Note: the PDK is modified. The flow below ran on ASAP7 with modified .lib files, in which the cells' delays, pin capacitances and power were randomly rescaled. The results are therefore not those of the original ASAP7. The other PDK files (.lef, .gds, wire RC) are unchanged.

## config.mk

```make
export PLATFORM = asap7
export DESIGN_NAME = chad_stack
export DESIGN_NICKNAME = d
export VERILOG_FILES = /design/src/rtl/chad_stack.sv
export SDC_FILE = /design/constraint.sdc
export NUM_CORES = 1
export LEC_CHECK = 0
export BUFFER_PORTS_ARGS = -buffer_cell BUFx2_ASAP7_75t_R
export CORE_UTILIZATION = 54
export CORNER = WC
export CTS_BUF_LIST = BUFx2_ASAP7_75t_R
export CTS_CLUSTER_SIZE = 10
export DETAILED_ROUTE_END_ITERATION = 12
export PLACE_DENSITY = 0.74
export SLEW_MARGIN = 0
export SYNTH_ARGS = -nofsm -noshare
export SYNTH_HDL_FRONTEND = slang
export SYNTH_SLANG_ARGS = --single-unit
export WC_NLDM_LIB_FILES = /design/modified/asap7sc7p5t_AO_RVT_SS_nldm_211120.lib /design/modified/asap7sc7p5t_INVBUF_RVT_SS_nldm_220122.lib /design/modified/asap7sc7p5t_OA_RVT_SS_nldm_211120.lib /design/modified/asap7sc7p5t_SIMPLE_RVT_SS_nldm_211120.lib /design/modified/asap7sc7p5t_SEQ_RVT_SS_nldm_220123.lib
```

## constraint.sdc

```tcl
# times in ps, capacitances in fF
create_clock -name clk -period 580 [get_ports clk]
set_input_delay 116 -clock clk [delete_from_list [all_inputs] [get_ports clk]]
set_output_delay 116 -clock clk [all_outputs]
set_load 10 [all_outputs]
```

## src/rtl/chad_stack.sv

```systemverilog
// chad_stack: circular data/return stack holding everything below T, with depth tracking.
// Define CHAD_STACK_GUARD_EN to build the sticky ovf/unf flags and the err strobe.
module chad_stack #(
  parameter int WIDTH = 18,
  parameter int DEPTH = 20
) (
  input  logic                     clk,
  input  logic                     resetq,
  input  logic                     hold,
  input  logic                     we,
  input  logic [WIDTH-1:0]         wd,
  input  logic [1:0]               delta,
  output logic [WIDTH-1:0]         rd0,
  output logic [WIDTH-1:0]         rd1,
  output logic [$clog2(DEPTH):0]   depth,
  output logic                     empty,
  output logic                     full,
  input  logic                     clr,
  output logic                     ovf,
  output logic                     unf,
  output logic                     err
);
  localparam int PW = $clog2(DEPTH);
  localparam logic [PW-1:0] SP_TOP = PW'(DEPTH - 1);
  localparam logic [PW-1:0] SP_ONE = PW'(1);
  localparam logic [PW-1:0] SP_TWO = PW'(2);
  localparam logic [PW-1:0] SP_WRAP2 = PW'(DEPTH - 2);
  localparam logic [PW:0] D_MAX = (PW+1)'(DEPTH);
  localparam logic [PW:0] D_ONE = (PW+1)'(1);
  localparam logic [PW:0] D_TWO = (PW+1)'(2);
  logic [WIDTH-1:0] mem [DEPTH];
  logic [PW-1:0] sp_q, sp_d, sp_next, sp_inc, sp_dec, sp_dec2;
  logic [PW:0] depth_q, depth_d, depth_next;
  logic push, pop1, pop2, over, under;
  always_comb begin
    push = delta == 2'b01;
    pop1 = delta == 2'b11;
    pop2 = delta == 2'b10;
    sp_inc = sp_q == SP_TOP ? '0 : sp_q + SP_ONE;
    sp_dec = sp_q == '0 ? SP_TOP : sp_q - SP_ONE;
    sp_dec2 = sp_q < SP_TWO ? sp_q + SP_WRAP2 : sp_q - SP_TWO;
    sp_next = push ? sp_inc : pop1 ? sp_dec : pop2 ? sp_dec2 : sp_q;
    over = push && full;
    under = (pop1 && depth_q == '0) || (pop2 && depth_q < D_TWO);
    depth_next = push ? (over ? D_MAX : depth_q + D_ONE)
               : pop1 ? (under ? '0 : depth_q - D_ONE)
               : pop2 ? (under ? '0 : depth_q - D_TWO)
               : depth_q;
    sp_d = hold ? sp_q : sp_next;
    depth_d = hold ? depth_q : depth_next;
  end
  always_ff @(posedge clk or negedge resetq)
    if (!resetq) begin
      sp_q <= '0;
      depth_q <= '0;
    end else begin
      sp_q <= sp_d;
      depth_q <= depth_d;
    end
  // Storage is deliberately unreset; only the pointer and depth define validity.
  always_ff @(posedge clk)
    if (!hold && we) mem[sp_next] <= wd;
  assign rd0 = mem[sp_q];
  assign rd1 = mem[sp_dec];
  assign depth = depth_q;
  assign empty = depth_q == '0;
  assign full = depth_q == D_MAX;
`ifdef CHAD_STACK_GUARD_EN
  logic ovf_q, ovf_d, unf_q, unf_d, err_q, err_d;
  always_comb begin
    ovf_d = (ovf_q && !clr) || (!hold && over);
    unf_d = (unf_q && !clr) || (!hold && under);
    err_d = !hold && (over || under);
  end
  always_ff @(posedge clk or negedge resetq)
    if (!resetq) begin
      ovf_q <= 1'b0;
      unf_q <= 1'b0;
      err_q <= 1'b0;
    end else begin
      ovf_q <= ovf_d;
      unf_q <= unf_d;
      err_q <= err_d;
    end
  assign ovf = ovf_q;
  assign unf = unf_q;
  assign err = err_q;
`else
  logic unused_guard;
  assign unused_guard = clr;
  assign ovf = 1'b0;
  assign unf = 1'b0;
  assign err = 1'b0;
`endif
endmodule

```

## asap7_excerpts/config.mk

```make
# Some lines of asap7/config.mk
# A value set with ?= is a default, which the design's own settings replace.
export DONT_USE_CELLS          = *x1p*_ASAP7* *xp*_ASAP7*
export DONT_USE_CELLS          += SDF* ICG*
export IO_PLACER_H             ?= M4
export IO_PLACER_V             ?= M5
export MIN_ROUTING_LAYER       ?= M2
export MIN_CLK_ROUTING_LAYER   ?= M4
export MAX_ROUTING_LAYER       ?= M7
```

## asap7_excerpts/tech.lef

```lef
# Some lines of asap7/lef/asap7_tech_1x_201209.lef
LAYER M2
  TYPE ROUTING ;
  DIRECTION HORIZONTAL ;
  WIDTH 0.018 ;
  PITCH 0.045 0.036 ;
END M2
LAYER M3
  TYPE ROUTING ;
  DIRECTION VERTICAL ;
  PITCH 0.036 ;
  WIDTH 0.018 ;
END M3
LAYER M4
  TYPE ROUTING ;
  DIRECTION HORIZONTAL ;
  PITCH 0.048 ;
  WIDTH 0.024 ;
END M4
LAYER M5
  TYPE ROUTING ;
  DIRECTION VERTICAL ;
  PITCH 0.048 ;
  WIDTH 0.024 ;
END M5
LAYER M6
  TYPE ROUTING ;
  DIRECTION HORIZONTAL ;
  PITCH 0.064 ;
  WIDTH 0.032 ;
END M6
LAYER M7
  TYPE ROUTING ;
  DIRECTION VERTICAL ;
  PITCH 0.064 ;
  WIDTH 0.032 ;
  TYPE ROUTING ;
  DIRECTION VERTICAL ;
END M7
# Some lines of asap7/lef/asap7sc7p5t_28_R_1x_220121a.lef
SITE asap7sc7p5t
  CLASS CORE ;
  SIZE 0.054 BY 0.270 ;
END asap7sc7p5t
```

## asap7_excerpts/setRC.tcl

```tcl
# Some lines of asap7/setRC.tcl
# Resistance in kohm and capacitance in fF, per um of wire. Final timing uses extracted values instead.
set_layer_rc -layer M2 -resistance 4.62311E-02 -capacitance 1.84542E-01
set_layer_rc -layer M3 -resistance 3.63251E-02 -capacitance 1.53955E-01
set_layer_rc -layer M4 -resistance 2.03083E-02 -capacitance 1.89434E-01
set_layer_rc -layer M5 -resistance 1.93005E-02 -capacitance 1.71593E-01
set_layer_rc -layer M6 -resistance 1.18619E-02 -capacitance 1.76146E-01
set_layer_rc -layer M7 -resistance 1.25311E-02 -capacitance 1.47030E-01
set_wire_rc -signal -resistance 3.23151E-02 -capacitance 1.73323E-01
set_wire_rc -clock -resistance 5.13971E-02 -capacitance 1.44549E-01
```

## asap7_excerpts/modified/cells.lib

```liberty
/* modified .lib: these are not the original PDK's values */
/* Excerpt of the modified library that the flow read. Cells: for some kinds of gate, the type with
   the most total area after synthesis of run 1. It also covers part of the worst setup path after
   synthesis of run 1. Delay tables are given for some arcs of that path, cut to the rows and
   columns near its slews and loads. The other tables are samples, cut to their first index points.
   All files have the units and conditions of the first. Other cells, attributes and tables are
   omitted. */
/* /design/modified/asap7sc7p5t_AO_RVT_SS_nldm_211120.lib (modified) */
library (asap7sc7p5t_AO_RVT_SS_nldm_211120) {
  delay_model : table_lookup;
  capacitive_load_unit (1,ff);
  leakage_power_unit : "1pW";
  time_unit : "1ps";
  voltage_unit : "1V";
  nom_voltage : 0.63;
  lu_table_template (delay_template_7x7_x1) {
    variable_1 : input_net_transition;
    variable_2 : total_output_net_capacitance;
  }
  power_lut_template (power_template_7x7_x1) {
    variable_1 : input_transition_time;
    variable_2 : total_output_net_capacitance;
  }
  cell (AO21x1_ASAP7_75t_R) {
    area : 0.08748;
    leakage_power () {
      value : 1021.16;
    }
    pin (Y) {
      direction : output;
      function : "(A1 * A2) + (B)";
      timing () {
        related_pin : "A2";
        timing_sense : positive_unate;
        timing_type : combinational;
        cell_fall (delay_template_7x7_x1) {
          index_1 ("20, 40, 80");
          index_2 ("0.72, 1.44");
          values ( \
            "23.545, 26.8389", \
            "27.6856, 30.9359", \
            "33.3341, 36.8465" \
          );
        }
      }
      internal_power () {
        related_pin : "B";
        when : "(!A1 * !A2)";
        rise_power (power_template_7x7_x1) {
          index_1 ("5, 10, 20");
          index_2 ("0.72, 1.44");
          values ( \
            "0.0982552, 0.101478", \
            "0.0954091, 0.098757", \
            "0.0901762, 0.0931384" \
          );
        }
      }
    }
    pin (A1) {
      direction : input;
      capacitance : 0.555666;
      rise_capacitance : 0.555666;
      fall_capacitance : 0.547625;
    }
    pin (A2) {
      direction : input;
      capacitance : 0.570512;
      rise_capacitance : 0.570255;
      fall_capacitance : 0.570512;
    }
    pin (B) {
      direction : input;
      capacitance : 0.571472;
      rise_capacitance : 0.567368;
      fall_capacitance : 0.571472;
    }
  }
  cell (AOI21x1_ASAP7_75t_R) {
    area : 0.11664;
    pin (Y) {
      direction : output;
      function : "(!A1 * !B) + (!A2 * !B)";
      timing () {
        related_pin : "A1";
        timing_sense : negative_unate;
        timing_type : combinational;
        cell_fall (delay_template_7x7_x1) {
          index_1 ("40, 80, 160");
          index_2 ("0.36, 0.72, 1.44");
          values ( \
            "13.2734, 15.1261, 18.2537", \
            "17.4809, 19.9401, 24.2701", \
            "23.2319, 26.5159, 32.2984" \
          );
        }
      }
    }
    pin (A1) {
      direction : input;
      capacitance : 1.11181;
      rise_capacitance : 1.10247;
      fall_capacitance : 1.11181;
    }
    pin (A2) {
      direction : input;
      capacitance : 0.95618;
      rise_capacitance : 0.95618;
      fall_capacitance : 0.953751;
    }
    pin (B) {
      direction : input;
      capacitance : 1.15166;
      rise_capacitance : 1.15166;
      fall_capacitance : 1.14938;
    }
  }
}
/* /design/modified/asap7sc7p5t_INVBUF_RVT_SS_nldm_220122.lib (modified) */
library (asap7sc7p5t_INVBUF_RVT_SS_nldm_211120) {
  lu_table_template (delay_template_7x7_x1) {
    variable_1 : input_net_transition;
    variable_2 : total_output_net_capacitance;
  }
  cell (BUFx2_ASAP7_75t_R) {
    area : 0.0729;
    leakage_power () {
      value : 810.937;
    }
    pin (Y) {
      direction : output;
      function : "A";
      timing () {
        related_pin : "A";
        timing_sense : positive_unate;
        timing_type : combinational;
        cell_rise (delay_template_7x7_x1) {
          index_1 ("10, 20, 40, 80");
          index_2 ("5.76, 11.52");
          values ( \
            "38.7156, 56.3535", \
            "42.1495, 59.7182", \
            "48.5739, 66.0638", \
            "58.4133, 76.0264" \
          );
        }
      }
    }
    pin (A) {
      direction : input;
      capacitance : 0.541955;
      rise_capacitance : 0.541955;
      fall_capacitance : 0.541821;
    }
  }
  cell (BUFx6f_ASAP7_75t_R) {
    area : 0.1458;
    pin (Y) {
      direction : output;
      function : "A";
      timing () {
        related_pin : "A";
        timing_sense : positive_unate;
        timing_type : combinational;
        cell_fall (delay_template_7x7_x1) {
          index_1 ("20, 40, 80");
          index_2 ("2.88, 5.76, 11.52");
          values ( \
            "27.0797, 30.261, 35.5678", \
            "33.5475, 36.7504, 42.0295", \
            "43.0715, 46.5152, 52.1093" \
          );
        }
      }
    }
    pin (A) {
      direction : input;
      capacitance : 1.19759;
      rise_capacitance : 1.19759;
      fall_capacitance : 1.19628;
    }
  }
  cell (INVx1_ASAP7_75t_R) {
    area : 0.04374;
    leakage_power () {
      value : 282.863;
    }
    pin (Y) {
      direction : output;
      function : "!A";
    }
    pin (A) {
      direction : input;
      capacitance : 0.457225;
      rise_capacitance : 0.457225;
      fall_capacitance : 0.456708;
    }
  }
  cell (INVx2_ASAP7_75t_R) {
    area : 0.05832;
    pin (Y) {
      direction : output;
      function : "!A";
      timing () {
        related_pin : "A";
        timing_sense : negative_unate;
        timing_type : combinational;
        cell_rise (delay_template_7x7_x1) {
          index_1 ("20, 40");
          index_2 ("2.88, 5.76, 11.52, 23.04");
          values ( \
            "13.9599, 20.6415, 33.8579, 60.4207", \
            "18.7509, 26.0384, 39.2411, 65.807" \
          );
        }
      }
    }
    pin (A) {
      direction : input;
      capacitance : 0.876394;
      rise_capacitance : 0.876394;
      fall_capacitance : 0.875044;
    }
  }
}
/* /design/modified/asap7sc7p5t_OA_RVT_SS_nldm_211120.lib (modified) */
library (asap7sc7p5t_OA_RVT_SS_nldm_211120) {
  lu_table_template (delay_template_7x7_x1) {
    variable_1 : input_net_transition;
    variable_2 : total_output_net_capacitance;
  }
  power_lut_template (power_template_7x7_x1) {
    variable_1 : input_transition_time;
    variable_2 : total_output_net_capacitance;
  }
  cell (OA211x2_ASAP7_75t_R) {
    area : 0.11664;
    leakage_power () {
      value : 1414.17;
    }
    pin (Y) {
      direction : output;
      function : "(A1 * B * C) + (A2 * B * C)";
      internal_power () {
        related_pin : "C";
        when : "(!A1 * A2 * B)";
        rise_power (power_template_7x7_x1) {
          index_1 ("5, 10, 20");
          index_2 ("1.44, 2.88");
          values ( \
            "0.113921, 0.116907", \
            "0.113386, 0.11638", \
            "0.112442, 0.115674" \
          );
        }
      }
    }
    pin (A1) {
      direction : input;
      capacitance : 0.434417;
      rise_capacitance : 0.432052;
      fall_capacitance : 0.434417;
    }
    pin (A2) {
      direction : input;
      capacitance : 0.462147;
      rise_capacitance : 0.462147;
      fall_capacitance : 0.461715;
    }
    pin (B) {
      direction : input;
      capacitance : 0.350344;
      rise_capacitance : 0.350344;
      fall_capacitance : 0.345538;
    }
    pin (C) {
      direction : input;
      capacitance : 0.36015;
      rise_capacitance : 0.36015;
      fall_capacitance : 0.353538;
    }
  }
  cell (OA21x2_ASAP7_75t_R) {
    area : 0.10206;
    pin (Y) {
      direction : output;
      function : "(A1 * B) + (A2 * B)";
      timing () {
        related_pin : "A2";
        timing_sense : positive_unate;
        timing_type : combinational;
        cell_fall (delay_template_7x7_x1) {
          index_1 ("5, 10, 20");
          index_2 ("5.76, 11.52, 23.04");
          values ( \
            "39.2423, 51.0504, 73.2354", \
            "40.1659, 51.97, 74.1694", \
            "42.2988, 54.1192, 76.3182" \
          );
        }
      }
    }
    pin (A1) {
      direction : input;
      capacitance : 0.492485;
      rise_capacitance : 0.487998;
      fall_capacitance : 0.492485;
    }
    pin (A2) {
      direction : input;
      capacitance : 0.521207;
      rise_capacitance : 0.521207;
      fall_capacitance : 0.520459;
    }
    pin (B) {
      direction : input;
      capacitance : 0.510344;
      rise_capacitance : 0.510344;
      fall_capacitance : 0.504525;
    }
  }
}
/* /design/modified/asap7sc7p5t_SIMPLE_RVT_SS_nldm_211120.lib (modified) */
library (asap7sc7p5t_SIMPLE_RVT_SS_nldm_211120) {
  lu_table_template (delay_template_7x7_x1) {
    variable_1 : input_net_transition;
    variable_2 : total_output_net_capacitance;
  }
  cell (AND4x1_ASAP7_75t_R) {
    area : 0.10206;
    leakage_power () {
      value : 484.19;
    }
    pin (Y) {
      direction : output;
      function : "(A * B * C * D)";
      timing () {
        related_pin : "A";
        timing_sense : positive_unate;
        timing_type : combinational;
        cell_rise (delay_template_7x7_x1) {
          index_1 ("5, 10");
          index_2 ("0.72, 1.44, 2.88");
          values ( \
            "47.4111, 55.2936, 68.67", \
            "48.6677, 56.5221, 69.7987" \
          );
        }
      }
    }
    pin (A) {
      direction : input;
      capacitance : 0.398204;
      rise_capacitance : 0.39773;
      fall_capacitance : 0.398204;
    }
    pin (B) {
      direction : input;
      capacitance : 0.367878;
      rise_capacitance : 0.367878;
      fall_capacitance : 0.361535;
    }
    pin (C) {
      direction : input;
      capacitance : 0.365262;
      rise_capacitance : 0.365262;
      fall_capacitance : 0.357817;
    }
    pin (D) {
      direction : input;
      capacitance : 0.379066;
      rise_capacitance : 0.379066;
      fall_capacitance : 0.370657;
    }
  }
  cell (NAND2x1_ASAP7_75t_R) {
    area : 0.08748;
    leakage_power () {
      value : 601.741;
    }
    pin (Y) {
      direction : output;
      function : "(!A) + (!B)";
      timing () {
        related_pin : "A";
        timing_sense : negative_unate;
        timing_type : combinational;
        cell_rise (delay_template_7x7_x1) {
          index_1 ("5, 10");
          index_2 ("0.72, 1.44");
          values ( \
            "16.002, 21.076", \
            "17.7597, 22.8772" \
          );
        }
      }
    }
    pin (A) {
      direction : input;
      capacitance : 0.665927;
      rise_capacitance : 0.665927;
      fall_capacitance : 0.642542;
    }
    pin (B) {
      direction : input;
      capacitance : 0.6656;
      rise_capacitance : 0.665533;
      fall_capacitance : 0.6656;
    }
  }
  cell (NOR2x1_ASAP7_75t_R) {
    area : 0.08748;
    leakage_power () {
      value : 1000.87;
    }
    pin (Y) {
      direction : output;
      function : "(!A * !B)";
      timing () {
        related_pin : "A";
        timing_sense : negative_unate;
        timing_type : combinational;
        cell_rise (delay_template_7x7_x1) {
          index_1 ("5, 10, 20");
          index_2 ("0.72, 1.44");
          values ( \
            "10.3191, 13.7602", \
            "11.5268, 14.9934", \
            "13.6176, 17.1101" \
          );
        }
      }
    }
    pin (A) {
      direction : input;
      capacitance : 1.01542;
      rise_capacitance : 0.986139;
      fall_capacitance : 1.01542;
    }
    pin (B) {
      direction : input;
      capacitance : 1.03211;
      rise_capacitance : 1.03211;
      fall_capacitance : 1.03025;
    }
  }
  cell (OR3x1_ASAP7_75t_R) {
    area : 0.08748;
    leakage_power () {
      value : 432.626;
    }
    pin (Y) {
      direction : output;
      function : "(A) + (B) + (C)";
      timing () {
        related_pin : "A";
        timing_sense : positive_unate;
        timing_type : combinational;
        cell_rise (delay_template_7x7_x1) {
          index_1 ("5, 10");
          index_2 ("0.72, 1.44");
          values ( \
            "14.8231, 18.5783", \
            "16.1669, 19.9406" \
          );
        }
      }
    }
    pin (A) {
      direction : input;
      capacitance : 0.58213;
      rise_capacitance : 0.58213;
      fall_capacitance : 0.581345;
    }
    pin (B) {
      direction : input;
      capacitance : 0.541557;
      rise_capacitance : 0.534568;
      fall_capacitance : 0.541557;
    }
    pin (C) {
      direction : input;
      capacitance : 0.542109;
      rise_capacitance : 0.532639;
      fall_capacitance : 0.542109;
    }
  }
  cell (TIEHIx1_ASAP7_75t_R) {
    area : 0.04374;
    leakage_power () {
      value : 0.519119;
    }
    pin (H) {
      direction : output;
      function : "1";
    }
  }
  cell (XNOR2x2_ASAP7_75t_R) {
    area : 0.16038;
    leakage_power () {
      value : 2394.37;
    }
    pin (Y) {
      direction : output;
      function : "(A * B) + (!A * !B)";
      timing () {
        related_pin : "A";
        timing_sense : positive_unate;
        timing_type : combinational;
        when : "B";
        cell_rise (delay_template_7x7_x1) {
          index_1 ("5, 10, 20");
          index_2 ("1.44, 2.88, 5.76");
          values ( \
            "28.6811, 33.9741, 43.1197", \
            "29.8713, 35.1663, 44.3127", \
            "32.2173, 37.5026, 46.6518" \
          );
        }
      }
    }
    pin (A) {
      direction : input;
      capacitance : 0.685665;
      rise_capacitance : 0.685047;
      fall_capacitance : 0.685665;
    }
    pin (B) {
      direction : input;
      capacitance : 0.652681;
      rise_capacitance : 0.652681;
      fall_capacitance : 0.587972;
    }
  }
}
/* /design/modified/asap7sc7p5t_SEQ_RVT_SS_nldm_220123.lib (modified) */
library (asap7sc7p5t_SEQ_RVT_SS_nldm_220123) {
  lu_table_template (delay_template_7x7) {
    variable_1 : input_net_transition;
    variable_2 : total_output_net_capacitance;
  }
  power_lut_template (passive_power_template_7x1) {
    variable_1 : input_transition_time;
  }
  cell (DFFASRHQNx1_ASAP7_75t_R) {
    area : 0.37908;
    pin (QN) {
      direction : output;
      function : "IQN";
      timing () {
        related_pin : "CLK";
        timing_sense : non_unate;
        timing_type : rising_edge;
        cell_fall (delay_template_7x7) {
          index_1 ("5, 10");
          index_2 ("2.88, 5.76");
          values ( \
            "71.6869, 85.8664", \
            "72.9675, 87.1373" \
          );
        }
      }
    }
    pin (CLK) {
      direction : input;
      capacitance : 0.325487;
      rise_capacitance : 0.325487;
      fall_capacitance : 0.325047;
    }
    pin (D) {
      direction : input;
      capacitance : 0.395858;
      rise_capacitance : 0.395858;
      fall_capacitance : 0.39127;
    }
    pin (RESETN) {
      direction : input;
      capacitance : 0.528019;
      rise_capacitance : 0.528019;
      fall_capacitance : 0.525799;
    }
    pin (SETN) {
      direction : input;
      capacitance : 0.769807;
      rise_capacitance : 0.769807;
      fall_capacitance : 0.769425;
    }
    ff (IQN,IQNN) {
      clear : "!SETN";
      clocked_on : "CLK";
      next_state : "!D";
      preset : "!RESETN";
    }
  }
  cell (DFFHQNx1_ASAP7_75t_R) {
    area : 0.2916;
    leakage_power () {
      value : 1542.64;
    }
    pin (QN) {
      direction : output;
      function : "IQN";
    }
    pin (CLK) {
      direction : input;
      capacitance : 0.334978;
      rise_capacitance : 0.334925;
      fall_capacitance : 0.334978;
      internal_power () {
        when : "(!D * !QN)";
        fall_power (passive_power_template_7x1) {
          index_1 ("5, 10");
          values ( \
            "0.401659, 0.399787" \
          );
        }
      }
    }
    pin (D) {
      direction : input;
      capacitance : 0.393545;
      rise_capacitance : 0.393545;
      fall_capacitance : 0.388993;
    }
    ff (IQN,IQNN) {
      clocked_on : "CLK";
      next_state : "!D";
    }
  }
}
```

Results with the modified .lib:
# ---- Use of the excerpt's cells after synthesis of run 1
# lib_cell n total_area_um2
set synth_cell_usage {}
lappend synth_cell_usage {DFFHQNx1 360 104.976}
lappend synth_cell_usage {OA211x2 277 32.309}
lappend synth_cell_usage {AO21x1 313 27.381}
lappend synth_cell_usage {NAND2x1 225 19.683}
lappend synth_cell_usage {OA21x2 188 19.187}
lappend synth_cell_usage {BUFx2 246 17.933}
lappend synth_cell_usage {AOI21x1 116 13.530}
lappend synth_cell_usage {AND4x1 117 11.941}
lappend synth_cell_usage {INVx1 268 11.722}
lappend synth_cell_usage {OR3x1 121 10.585}
lappend synth_cell_usage {DFFASRHQNx1 11 4.170}
lappend synth_cell_usage {NOR2x1 21 1.837}
lappend synth_cell_usage {BUFx6f 8 1.166}
lappend synth_cell_usage {XNOR2x2 6 0.962}
lappend synth_cell_usage {INVx2 1 0.058}
lappend synth_cell_usage {TIEHIx1 1 0.044}
lappend synth_cell_usage {{other types (34)} 478 53.888}
lappend synth_cell_usage {{all cells} 2757 331.374}

# ---- Cell delays on the worst setup path before layout of run 1
# OpenSTA, ideal clock, no wires.
dict set report synth_path_start {
  kind {register to output}
  launch_clock_arrival_ps 0.0
}
# lib_cell arc edge_in_out in_slew_ps fanout output_load_fF arc_delay_ps t_out_ps
set synth_path_arcs {}
lappend synth_path_arcs {DFFASRHQNx1 {CLK to QN} {rise to fall} 0.0 6 4.46 78.2 78.2}
lappend synth_path_arcs {BUFx6f {A to Y} {fall to fall} 51.7 10 5.98 39.8 118.0}
lappend synth_path_arcs {BUFx2 {A to Y} {fall to fall} 17.5 10 5.42 41.1 159.0}
lappend synth_path_arcs {BUFx2 {A to Y} {fall to fall} 31.8 10 5.75 46.7 205.7}
lappend synth_path_arcs {INVx2 {A to Y} {fall to rise} 33.5 10 6.49 25.9 231.6}
lappend synth_path_arcs {BUFx2 {A to Y} {rise to rise} 37.1 10 9.95 60.4 292.0}
lappend synth_path_arcs {BUFx2 {A to Y} {rise to rise} 71.2 10 10.88 71.9 363.9}
lappend synth_path_arcs {AOI21x1 {A1 to Y} {rise to fall} 77.7 2 1.14 22.2 386.0}
lappend synth_path_arcs {AO21x1 {A2 to Y} {fall to fall} 24.3 1 0.52 23.5 409.6}
lappend synth_path_arcs {OA21x2 {A2 to Y} {fall to fall} 9.9 1 10.00 48.8 458.4}
dict set report synth_capture {
  t_arrival_ps 458.4
  required_ps 464.0
  path_slack_ps 5.6
}

Results with the modified .lib:
==> metrics.cfg, run 1 <==
[die]
pin_count = 72
initial_core_utilization = 0.545
core_area_sq_um = 608
fp.dieW_microns = 26.8
dieHeight_microns = 26.8
fp.dieArea_sq_um = 717
floorplan.rows = 91

[synth]
netlist_instances = 2757
synth.distinct_cells = 50
number_of_synthesized_register_bits = 371
yosys_warnings = 1
seq_area_frac_synth = 0.329
synth.avg_cell_area_sq_um = 0.120
synth_area_sq_um = 331

[sta]
timing_max_transition_violations_final = 0
setup_repair_after_global_routing_missed_its_margin = true
final_min_period_over_clock_period = 1.26
max_slew_margin = 0.452
number_of_failing_hold_endpoints_at_the_final_stage = 0
final.setup_skew_ps = 12.3
period_minus_slack_ps = 728
fmaxAchievable_mhz = 1370
finalSetupViolations = 256
setup_ws_ps = -148
worstMarginPinSlew_ps = 175

[power]
power_switching_share = 0.452
clock_power_share = 0.064
irDropWorstVdd_mv = 5.74
switching_power_uw = 1870
internal_portion_of_total_power_uw = 2260
total_power_uw = 4130
cellPowerDensity_mw_per_mm2 = 11700
cellLeakagePower_uw = 2.12
combPwrFrac = 0.666
power_frac_seq = 0.270

[place]
worst_setup_slack_post_dpl_ps = -2.87
io_buffer_count = 67
post-dp-hpwl_microns = 5760
gpl.final_weighted_congestion = 0.588

[clock_network]
clkTransAtPathRegs_ps = 39
clock-root-buffer = BUFx2_ASAP7_75t_R
clock_latency_ps = 161
cts_buffers = 55
cts_tree = done
cts_max_level = 2
cts_max_path_buffers = 3
numClockSinks = 371

[grt]
grt-ovfl-total = 0
grt_start_max_net_pins = 67
groute.usage.overall = 0.143
first_global_vias = 23000
wire_length_of_the_first_global_routing_pass_microns = 12900

[worst_setup_path]
required_ps = 464
reg2reg_depth = 11
timing.critical_path.cells = BUFx6f > BUFx12f > AOI21x1 > AOI21x1 > BUFx10 > OR4x1 > OA211x2 > OR3x1 > OA21x2 > BUFx6f
cp-start-kind = flop
critPathBufInv = 4
worst_path_maximum_fanout = 7
critical_path.slowest_cell = DFFASRHQNx1_ASAP7_75t_R
critical_path_arrival_ps = 612
critical_path_cell_count = 10
cpPeakStageDelay_ps = 68
ff2ff_setup_slack_ps = -49
endpoint_kind = output pin
path_delay_family = buffers and inverters
worstSetupPathType = reg -> out

[finish]
area_taken_by_multi_input_logic_gates_sq_um = 187
area.sequential_sq_um = 109
antennaDiodeCount = 0
layout_commonest_cell = DFFHQNx1_ASAP7_75t_R
layout-drive-gt1-share = 0.350
fillerInstances = 3055
mostFrequentLayoutCells = DFFHQNx1_ASAP7_75t_R, AO21x1_ASAP7_75t_R, INVx1_ASAP7_75t_R, OA211x2_ASAP7_75t_R, NAND2x1_ASAP7_75t_R
final_layout_net_count = 2826
syn2layout_area_growth_pct = 7.02

[route]
wirelength_microns = 8970
antenna_left = 0
wl_per_cell_microns = 2.97
firstDrtPassIters = 6
dr_total_vias = 27100
vias_per_cell = 8.99
drt-initial-drc-count = 683
detail_route.drc_violations = 0

[outcome]
outcome = finished with violations
failing_checks = setup timing

[flow_run]
max_cap_violations = 0

[hold_path]
min-delay-path-class = in -> reg
whs_path_depth = 2

[registers in the layout, summed over array words and instances, names as in the netlist]
| register | cells |
|---|---|
| sp_q | 5 |
| mem | 360 |
| depth | 6 |
[repair_timing]
| action | in CTS | in global routing |
|---|---|---|
| resized for setup | 144 | 115 |
| setup endpoints to repair | 75 | 335 |
| cloned | 9 | 19 |
| setup buffers | 10 | 30 |
| pin swaps | 8 | 21 |
| hold endpoints to repair | 12 | 30 |
| hold buffers | 4 | 10 |
[stage by stage]
| stage | cells | hold WS, ps | util | cell area (sq um) | TNS [ps] |
|---|---|---|---|---|---|
| 3_3_place_gp | 2844 | 65.2 | 0.547 | 332 | 0 |
| 5_1_grt | 3020 | 1.59 | 0.584 | 355 | -11237 |
| 3_5_place_dp | 2844 | 65.7 | 0.547 | 332 | -29.8 |
| 4_1_cts | 2961 | 6.76 | 0.568 | 345 | -4907 |
| 2_1_floorplan | 2769 | 63.7 | - | 332 | 0 |
| 6_report | 3020 | 20.3 | 0.584 | 355 | -9209 |
[worst paths after layout]
check	startpoint	end
min in group asynchronous	resetq	depth[0]$_DFFE_PN0P_
max in group asynchronous	resetq	depth[3]$_DFFE_PN0P_
setup / recovery	sp_q[1]$_DFFE_PN0N_	rd1[16]
hold reg to reg	mem[16][5]$_DFFE_PP_	mem[16][5]$_DFFE_PP_
setup reg to reg	sp_q[2]$_DFFE_PN0N_	mem[11][14]$_DFFE_PP_
hold / removal	wd[7]	mem[16][7]$_DFFE_PP_
[worst reg2reg max path, stage delays in order, from the launching register on]
cell and delay (ps):
DFFASRHQNx1_ASAP7_75t_R 86, BUFx2_ASAP7_75t_R 46, BUFx8_ASAP7_75t_R 55, AND3x4_ASAP7_75t_R 66
OA211x2_ASAP7_75t_R 56, OR3x1_ASAP7_75t_R 45, AND3x4_ASAP7_75t_R 60, BUFx6f_ASAP7_75t_R 42
NAND3x2_ASAP7_75t_R 67, BUFx2_ASAP7_75t_R 40, BUFx6f_ASAP7_75t_R 26, AO21x1_ASAP7_75t_R 23
[per-layer routing]
| metal | wire length [microns] | global-route usage |
|---|---|---|
| M2 | 2960 | 0.338 |
| M3 | 4420 | 0.290 |
| M4 | 1430 | 0.0430 |
| M5 | 160 | 0.0236 |
| M6 | 0 | 0.000967 |
| M7 | 0 | 0.000473 |
[final cells by class]
| type | instances | share of cell area |
|---|---|---|
| well taps | 182 | 0.0150 |
| repair buffers | 287 | 0.0972 |
| inverters | 271 | 0.0342 |
| clock buffers | 69 | 0.0142 |
| flip-flops and latches | 371 | 0.308 |
| tie cells | 14 | 0.00173 |
| multi-input cells | 1801 | 0.527 |
| clock inverters | 25 | 0.00345 |
[power groups by stage]
stage | Clock (uW) | Sequential (uW) | Combinational (uW)
2_1_floorplan | 0 | 1110 | 2120
3_3_place_gp | 0 | 1130 | 2460
3_5_place_dp | 0 | 1140 | 2490
4_1_cts | 264 | 1110 | 2630
5_1_grt | 287 | 1130 | 2830
6_report | 266 | 1120 | 2750
[cells by family after synthesis]
| family | count (synthesis) | share of synthesized area |
|---|---|---|
| xor+xnor | 9 | 0.00440 |
| other cells | 2 | 0.000264 |
| compound gates | 1062 | 0.348 |
| flops | 371 | 0.329 |
| buf+inv | 586 | 0.112 |
| simple gates | 727 | 0.205 |
[synthesized netlist by cell type (all sizes together)]
| library cell | count | area (sq um) |
|---|---|---|
| INV | 271 | 11.9 |
| TIEHI | 1 | 0.0437 |
| BUF | 315 | 25.3 |
| DFFASRHQN | 11 | 4.17 |
| OR3 | 122 | 10.7 |
| AO21 | 338 | 29.9 |
| OA31 | 1 | 0.219 |
| AOI21 | 116 | 13.5 |
| OR4 | 81 | 8.27 |
| NAND2 | 228 | 20.1 |
| AO221 | 3 | 0.437 |
| AO222 | 18 | 3.15 |
| NOR3 | 6 | 1.09 |
| AO32 | 3 | 0.350 |
| AND2 | 69 | 6.15 |
| AOI211 | 37 | 6.47 |
| XOR2 | 2 | 0.321 |
| AND3 | 69 | 6.17 |
| AOI22 | 2 | 0.292 |
| NAND3 | 3 | 0.612 |
| AND4 | 119 | 12.2 |
| TIELO | 1 | 0.0437 |
| NOR2 | 21 | 1.84 |
| AND5 | 2 | 0.233 |
| OA21 | 188 | 19.2 |
| AO31 | 1 | 0.233 |
| OAI22 | 1 | 0.146 |
| AO211 | 2 | 0.467 |
| OAI21 | 75 | 8.75 |
| OA211 | 277 | 32.3 |
| XNOR2 | 7 | 1.14 |
| OR2 | 7 | 0.612 |
| DFFHQN | 360 | 105 |
No activity file was read; power rests on OpenSTA's default activity.
==> inputs of run 2 (changes only) <==
--- a/config.mk
+++ b/config.mk
@@ -5,6 +5,7 @@
 export SDC_FILE = /design/constraint.sdc
 export NUM_CORES = 1
 export LEC_CHECK = 0
+export ABC_AREA = 1
 export BUFFER_PORTS_ARGS = -buffer_cell BUFx2_ASAP7_75t_R
 export CORE_UTILIZATION = 54
 export CORNER = WC
@@ -16,4 +17,5 @@
 export SYNTH_ARGS = -nofsm -noshare
 export SYNTH_HDL_FRONTEND = slang
 export SYNTH_SLANG_ARGS = --single-unit
+export TNS_END_PERCENT = 5
 export WC_NLDM_LIB_FILES = /design/modified/asap7sc7p5t_AO_RVT_SS_nldm_211120.lib /design/modified/asap7sc7p5t_INVBUF_RVT_SS_nldm_220122.lib /design/modified/asap7sc7p5t_OA_RVT_SS_nldm_211120.lib /design/modified/asap7sc7p5t_SIMPLE_RVT_SS_nldm_211120.lib /design/modified/asap7sc7p5t_SEQ_RVT_SS_nldm_220123.lib
Results with the modified .lib:
==> run 2 against run 1 <==
Against the previous run: worst setup slack improved by 24 ps; core utilization rose by 0.78 points; the flow still finishes with violations (setup timing); synthesized cell count rose by 2.9%; register-to-register slack improved by 40 ps; design area rose by 3.8%; power rose by 3.7%; global-route usage rose by 1.6 points; first-iteration DRC count fell by 22%; sequential power fell by 4%; largest power group unchanged; sequential share of layout area fell by 1.1 points; critical path type unchanged.
==> metrics.cfg, run 2 <==
[sta]
number_of_failing_hold_endpoints_at_the_final_stage = 0
timing_max_transition_violations_final = 0
final_min_period_over_clock_period = 1.21
period_minus_slack_ps = 704
timing.hold.ws_ps = 20.6
max_slew_margin = 0.0778
fmaxAchievable_mhz = 1420
setup_repair_after_global_routing_missed_its_margin = true
worstMarginPinSlew_ps = 295
finalSetupViolations = 88
setup_ws_ps = -124
final.setup_skew_ps = 21.3

[synth]
yosys-top-cells-area = DFFHQNx1_ASAP7_75t_R, OAI21x1_ASAP7_75t_R, AO21x1_ASAP7_75t_R, AOI21x1_ASAP7_75t_R, INVx1_ASAP7_75t_R
leading_area_contributor_after_synthesis = DFFHQNx1_ASAP7_75t_R
yosys_warnings = 1
synth_async_sr_flop_share = 0.0296
synth.distinct_cells = 35
synth.avg_cell_area_sq_um = 0.120
synth.most_common_cell = OAI21x1_ASAP7_75t_R
seq_area_frac_synth = 0.320
synth_top_cells_by_count = OAI21x1_ASAP7_75t_R, AO21x1_ASAP7_75t_R, INVx1_ASAP7_75t_R, DFFHQNx1_ASAP7_75t_R, BUFx2_ASAP7_75t_R
synth_area_sq_um = 341
synthFlopType = DFFHQNx1_ASAP7_75t_R
netlist_instances = 2838
number_of_synthesized_register_bits = 371
yosysTopAreaCellShare = 0.308

[power]
clock_power_share = 0.062
cellLeakagePower_uw = 2.31
power_frac_seq = 0.253
power_switching_share = 0.494
cellPowerDensity_mw_per_mm2 = 11600
internal_portion_of_total_power_uw = 2170
irDropWorstVdd_mv = 6.70
combPwrFrac = 0.684
total_power_uw = 4290
switching_power_uw = 2120

[worst_setup_path]
reg2reg_depth = 12
endpoint_kind = output pin
cp-start-kind = flop
timing.critical_path.cells = BUFx6f > BUFx2 > BUFx16f > NOR2x2 > AO22x1 > OR4x1 > AO21x1 > AOI21x1 > BUFx6f
critical_path_arrival_ps = 588
critical_path.slowest_cell = DFFASRHQNx1_ASAP7_75t_R
required_ps = 464
worstSetupPathType = reg -> out
worst_path_maximum_fanout = 54
critical-path-top-cell-by-count = BUFx6f_ASAP7_75t_R
cpPeakStageDelay_ps = 66

[grt]
grt.m2_usage = 0.369
groute.usage.overall = 0.159
grt_start_max_net_pins = 57
m4_usage = 0.0497
wire_length_of_the_first_global_routing_pass_microns = 14500
first_global_vias = 24400
grt_most_used_layer = M2
grt.m3_usage = 0.330
grt-ovfl-total = 0

[place]
place_inst = 2956
gpl.final_weighted_congestion = 0.609
io_buffer_count = 67
post-dp-hpwl_microns = 6050
dpl-instance-area_sq_um = 345

[route]
vias_per_cell = 9.03
dr_total_vias = 28300
antenna_left = 0
detail_route.drc_violations = 0
wl_per_cell_microns = 3.22
firstDrtPassIters = 4
wirelength_microns = 10100
drt-initial-drc-count = 534

[clock_network]
cts_max_path_buffers = 3
clkTransAtPathRegs_ps = 42
numClockSinks = 371
cts_tree = done
clock_latency_ps = 170
clock-root-buffer = BUFx2_ASAP7_75t_R
cts_max_level = 2
cts_buffers = 56

[die]
initial_core_utilization = 0.548
floorplan.rows = 92
fp.dieArea_sq_um = 736
fp.dieW_microns = 27.1
core_area_sq_um = 622
dieHeight_microns = 27.1
pin_count = 72

[outcome]
failing_checks = setup timing
outcome = finished with violations

[flow_run]
max_cap_violations = 0

[finish]
layout_commonest_cell = OAI21x1_ASAP7_75t_R
finish.cell_count_without_fillers = 3131
syn2layout_area_growth_pct = 7.95
registers.top_by_ff_count = mem
layout-drive-gt1-share = 0.176
final_layout_net_count = 2932
mostFrequentLayoutCells = OAI21x1_ASAP7_75t_R, AO21x1_ASAP7_75t_R, INVx1_ASAP7_75t_R, DFFHQNx1_ASAP7_75t_R, AOI21x1_ASAP7_75t_R
antennaDiodeCount = 0
postLayoutCellArea_sq_um = 368
fillerInstances = 3128
largest_reg_flops = 360

[hold_path]
min-delay-path-class = in -> async

==> run 2: what timing repair did <==
item | in CTS | in global routing
hold buffers | 4 | 3
cloned | 20 | 5
endpoints found under the setup margin | 203 | 111
hold endpoints to repair | 15 | 10
setup buffers | 24 | 22
pin swaps | 17 | 15
gates resized for setup | 193 | 46
==> run 2: critical path, delay by kind of cell (launching register included) <==
kind | cells | cell delay (ps)
flops | 1 | 66
buf+inv | 4 | 141
compound gates | 3 | 85
simple gates | 2 | 94
==> run 2: kinds of logic (layout without fill, tap and decap cells) <==
family,count (synthesis),after routing,synth area share
buffers and inverters,699,795,0.114
and+or+nand+nor,232,233,0.0691
AOI/OAI and AO/OA,1528,1528,0.493
DFF,371,371,0.320
xor gates and xnor gates,6,6,0.00282
other,2,14,0.000257
==> run 2: path summary, 6_finish.rpt <==
path	from	end	slack [ps]
worst min register to register	depth[5]$_DFFE_PN0P_	depth[5]$_DFFE_PN0P_	60
min in group clk	wd[15]	mem[12][15]$_DFFE_PP_	25
worst max register to register	sp_q[1]$_DFFE_PN0N_	mem[2][14]$_DFFE_PP_	-9
worst min-delay path	resetq	sp_q[4]$_DFFE_PN0N_	21
worst max-delay path	sp_q[1]$_DFFE_PN0N_	rd0[2]	-124
max in group asynchronous	resetq	depth[5]$_DFFE_PN0P_	528
==> run 2: final cells by class <==
type / count / area, sq um / share of cell area
clock buffers: 66 / 4.81 / 0.0131
clock inverters: 32 / 1.46 / 0.00396
inverters: 428 / 19.2 / 0.0520
multi-input cells: 1767 / 194 / 0.527
flip-flops and latches: 371 / 109 / 0.297
well taps: 184 / 5.37 / 0.0146
tie cells: 14 / 0.612 / 0.00166
repair buffers: 268 / 33.4 / 0.0908
repair inverters: 1 / 0.0875 / 0.000238
==> run 2: layer usage <==
| metal | wire [microns] | share of wire | vias to the layer above |
|---|---|---|---|
| M1 | - | - | 9821 |
| M2 | 3120 | 0.31 | 15400 |
| M3 | 4890 | 0.49 | 2789 |
| M4 | 1810 | 0.18 | 291 |
| M5 | 251 | 0.025 | 7 |
| M6 | 4 | 0.00040 | 3 |
| M7 | 3 | 0.00030 | - |
==> run 2: through the flow <==
| step | setup WS (ps) | TNS, ps | utilization |
|---|---|---|---|
| after floorplan | 65.8 | 0 | - |
| after global placement | 6.58 | 0 | 0.555 |
| after detailed placement | -1.79 | -18.6 | 0.555 |
| after CTS | -113 | -3262 | 0.585 |
| after global routing | -142 | -5078 | 0.591 |
| final | -124 | -3929 | 0.591 |
==> run 2: power by group through the flow <==
stage,Sequential (uW),Clock [uW],Combinational [uW]
finish,1080,268,2930
global route,1100,286,3020
CTS,1080,263,2830
detailed placement,1110,0,2610
global placement,1100,0,2580
floorplan,1090,0,2200
==> inputs of run 3 (changes only) <==
--- a/config.mk
+++ b/config.mk
@@ -13,6 +13,7 @@
 export CTS_CLUSTER_SIZE = 10
 export DETAILED_ROUTE_END_ITERATION = 12
 export PLACE_DENSITY = 0.74
+export REMOVE_ABC_BUFFERS = 1
 export SLEW_MARGIN = 0
 export SYNTH_ARGS = -nofsm -noshare
 export SYNTH_HDL_FRONTEND = slang
Results with the modified .lib:
==> run 3 against run 2 <==
Against the previous run: hold slack improved by 4.8 ps; the run still ends with setup timing unresolved; clock-buffer cell count grew 2; largest power group unchanged; die area did not move; combinational power fell by 5%; global-route usage is 0.50 points lower; critical endpoint is now rd1[14]; clock power fell by 1%; sequential power is essentially flat; maximum frequency up 3.9%; critical path depth unchanged; non-clock buffer count shrank 46.
==> metrics.cfg, run 3 (same netlist as run 2, synthesis figures left out) <==
[place]
post-dp-hpwl_microns = 5950
io_buffer_count = 67
place_inst = 2966
gpl.final_weighted_congestion = 0.602
worst_setup_slack_post_dpl_ps = 20.0

[finish]
post-route-util = 0.579
largest_reg_flops = 360
layout_commonest_cell = OAI21x1_ASAP7_75t_R
mostFrequentLayoutCells = OAI21x1_ASAP7_75t_R, AO21x1_ASAP7_75t_R, INVx1_ASAP7_75t_R, DFFHQNx1_ASAP7_75t_R, AOI21x1_ASAP7_75t_R
final_layout_net_count = 2885
registers.top_by_ff_count = mem
finish.cell_count_without_fillers = 3080
layout-drive-gt1-share = 0.159
syn2layout_area_growth_pct = 5.62
antennaDiodeCount = 0

[route]
wirelength_microns = 9640
wl_m3_microns = 4770
wl_per_cell_microns = 3.13
wl_m2_microns = 2920
dr_total_vias = 27500
m4_wirelength_microns = 1650
drt-initial-drc-count = 629
vias_per_cell = 8.93
topRoutingLayerUsed = M7
firstDrtPassIters = 6
detail_route.drc_violations = 0
antenna_left = 0

[clock_network]
cts_max_level = 2
cts_buffers = 56
cts_tree = done
cts_max_path_buffers = 3
clkTransAtPathRegs_ps = 41
clock-root-buffer = BUFx2_ASAP7_75t_R
numClockSinks = 371
clock_latency_ps = 166

[worst_setup_path]
cp-start-kind = flop
required_ps = 464
endpoint_kind = output pin
critical_path_arrival_ps = 562
worst_path_maximum_fanout = 62
worstSetupPathType = reg -> out
critical-path-top-cell-by-count = OA21x2_ASAP7_75t_R
critical_path.slowest_cell = DFFASRHQNx1_ASAP7_75t_R
critPathBufInv = 3
ff2ff_setup_slack_ps = -0.07
cpPeakStageDelay_ps = 83
timing.critical_path.cells = INVx3 > BUFx12f > OA21x2 > AO21x1 > OAI21x1 > AND2x2 > OA21x2 > AOI21x1 > BUFx6f
path_delay_family = compound AO/OA/AOI/OAI gates

[die]
floorplan.rows = 92
initial_core_utilization = 0.548
pin_count = 72
core_area_sq_um = 622
dieHeight_microns = 27.1
fp.dieW_microns = 27.1
fp.dieArea_sq_um = 736

[sta]
period_minus_slack_ps = 678
setup_repair_after_global_routing_missed_its_margin = true
timing_max_transition_violations_final = 0
setup_ws_ps = -97.9
final_min_period_over_clock_period = 1.17
tns_ps = -2924
number_of_failing_hold_endpoints_at_the_final_stage = 0
timing.hold.ws_ps = 25.4
max_slew_margin = 0.0973
finalSetupViolations = 37
worstMarginPinSlew_ps = 289
fmaxAchievable_mhz = 1480
final.setup_skew_ps = 17.1

[flow_run]
max_cap_violations = 0

[power]
cellPowerDensity_mw_per_mm2 = 11500
power_switching_share = 0.490
irDropWorstVdd_mv = 5.09
switching_power_uw = 2030
power_frac_seq = 0.262
internal_portion_of_total_power_uw = 2110
cellLeakagePower_uw = 2.25
clock_power_share = 0.064
combPwrFrac = 0.674

[hold_path]
min-delay-path-class = in -> reg

[grt]
grt_start_max_net_pins = 94
wire_length_of_the_first_global_routing_pass_microns = 14000
first_global_vias = 24200
grt-ovfl-total = 0
groute.usage.overall = 0.154

[outcome]
failing_checks = setup timing
outcome = finished with violations

==> run 3: cell types whose count changed in the layout (fill, tap and decap cells not counted), sizes merged <==
cell	before	now
INV	461	454
BUF	334	290
==> run 3: area by class of cell <==
| class | instances | area [sq um] |
|---|---|---|
| multi-input combinational | 1767 | 193 |
| fill | 3189 | 262 |
| tie | 14 | 0.612 |
| timing repair buffer | 222 | 26.6 |
| sequential | 371 | 109 |
| tap | 184 | 5.37 |
| clock buffer | 68 | 4.96 |
| inverter | 428 | 19.1 |
| clock inverter | 26 | 1.21 |
==> run 3: path summary, 6_finish.rpt <==
check                                       endpoint                  from  cells after the start
worst max-delay path                         rd1[14]   sp_q[1]$_DFFE_PN0N_                      9
worst min-delay path             sp_q[0]$_DFFE_PN0N_                  hold                      3
worst max register to register   mem[7][5]$_DFFE_PP_   sp_q[1]$_DFFE_PN0N_                     11
worst min register to register  depth[5]$_DFFE_PN0P_  depth[5]$_DFFE_PN0P_                      1
max in group asynchronous       depth[4]$_DFFE_PN0P_                resetq                      4
min in group asynchronous        sp_q[3]$_DFFE_PN0N_                resetq                      4
==> run 3: power by group through the flow <==
stage | clock [uW] | combinational, uW | sequential [uW]
floorplan | 0 | 2160 | 1120
CTS | 263 | 2760 | 1080
global route | 285 | 2880 | 1100
global placement | 0 | 2570 | 1100
finish | 264 | 2790 | 1080
detailed placement | 0 | 2600 | 1110
==> run 3: timing repair <==
action / in CTS / in global routing
setup endpoints to repair: 36 / 38
gates resized for setup: 149 / 13
hold buffers: 3 / 2
setup buffers: 11 / 0
hold endpoints to repair: 14 / 12
gates cloned: 4 / 0
pin swaps: 7 / 6
==> run 3: through the flow <==
stage / total power, uW / cell area [sq um]
after floorplan: 3290 / 321
after detailed placement: 3710 / 347
final: 4140 / 360
after global routing: 4260 / 360
after global placement: 3670 / 347
after CTS: 4100 / 360
==> run 3: worst min-delay path, stage by stage <==
cell and delay (ps):
BUFx2_ASAP7_75t_R 22, BUFx2_ASAP7_75t_R 42, AO21x1_ASAP7_75t_R 28
==> run 3: metal layers <==
| layer | vias to the layer above | GRT usage |
|---|---|---|
| M7 | - | 0.000988 |
| M6 | 2 | 0 |
| M5 | 12 | 0.0304 |
| M4 | 280 | 0.0422 |
| M3 | 2503 | 0.323 |
| M2 | 15000 | 0.353 |
| M1 | 9724 | - |
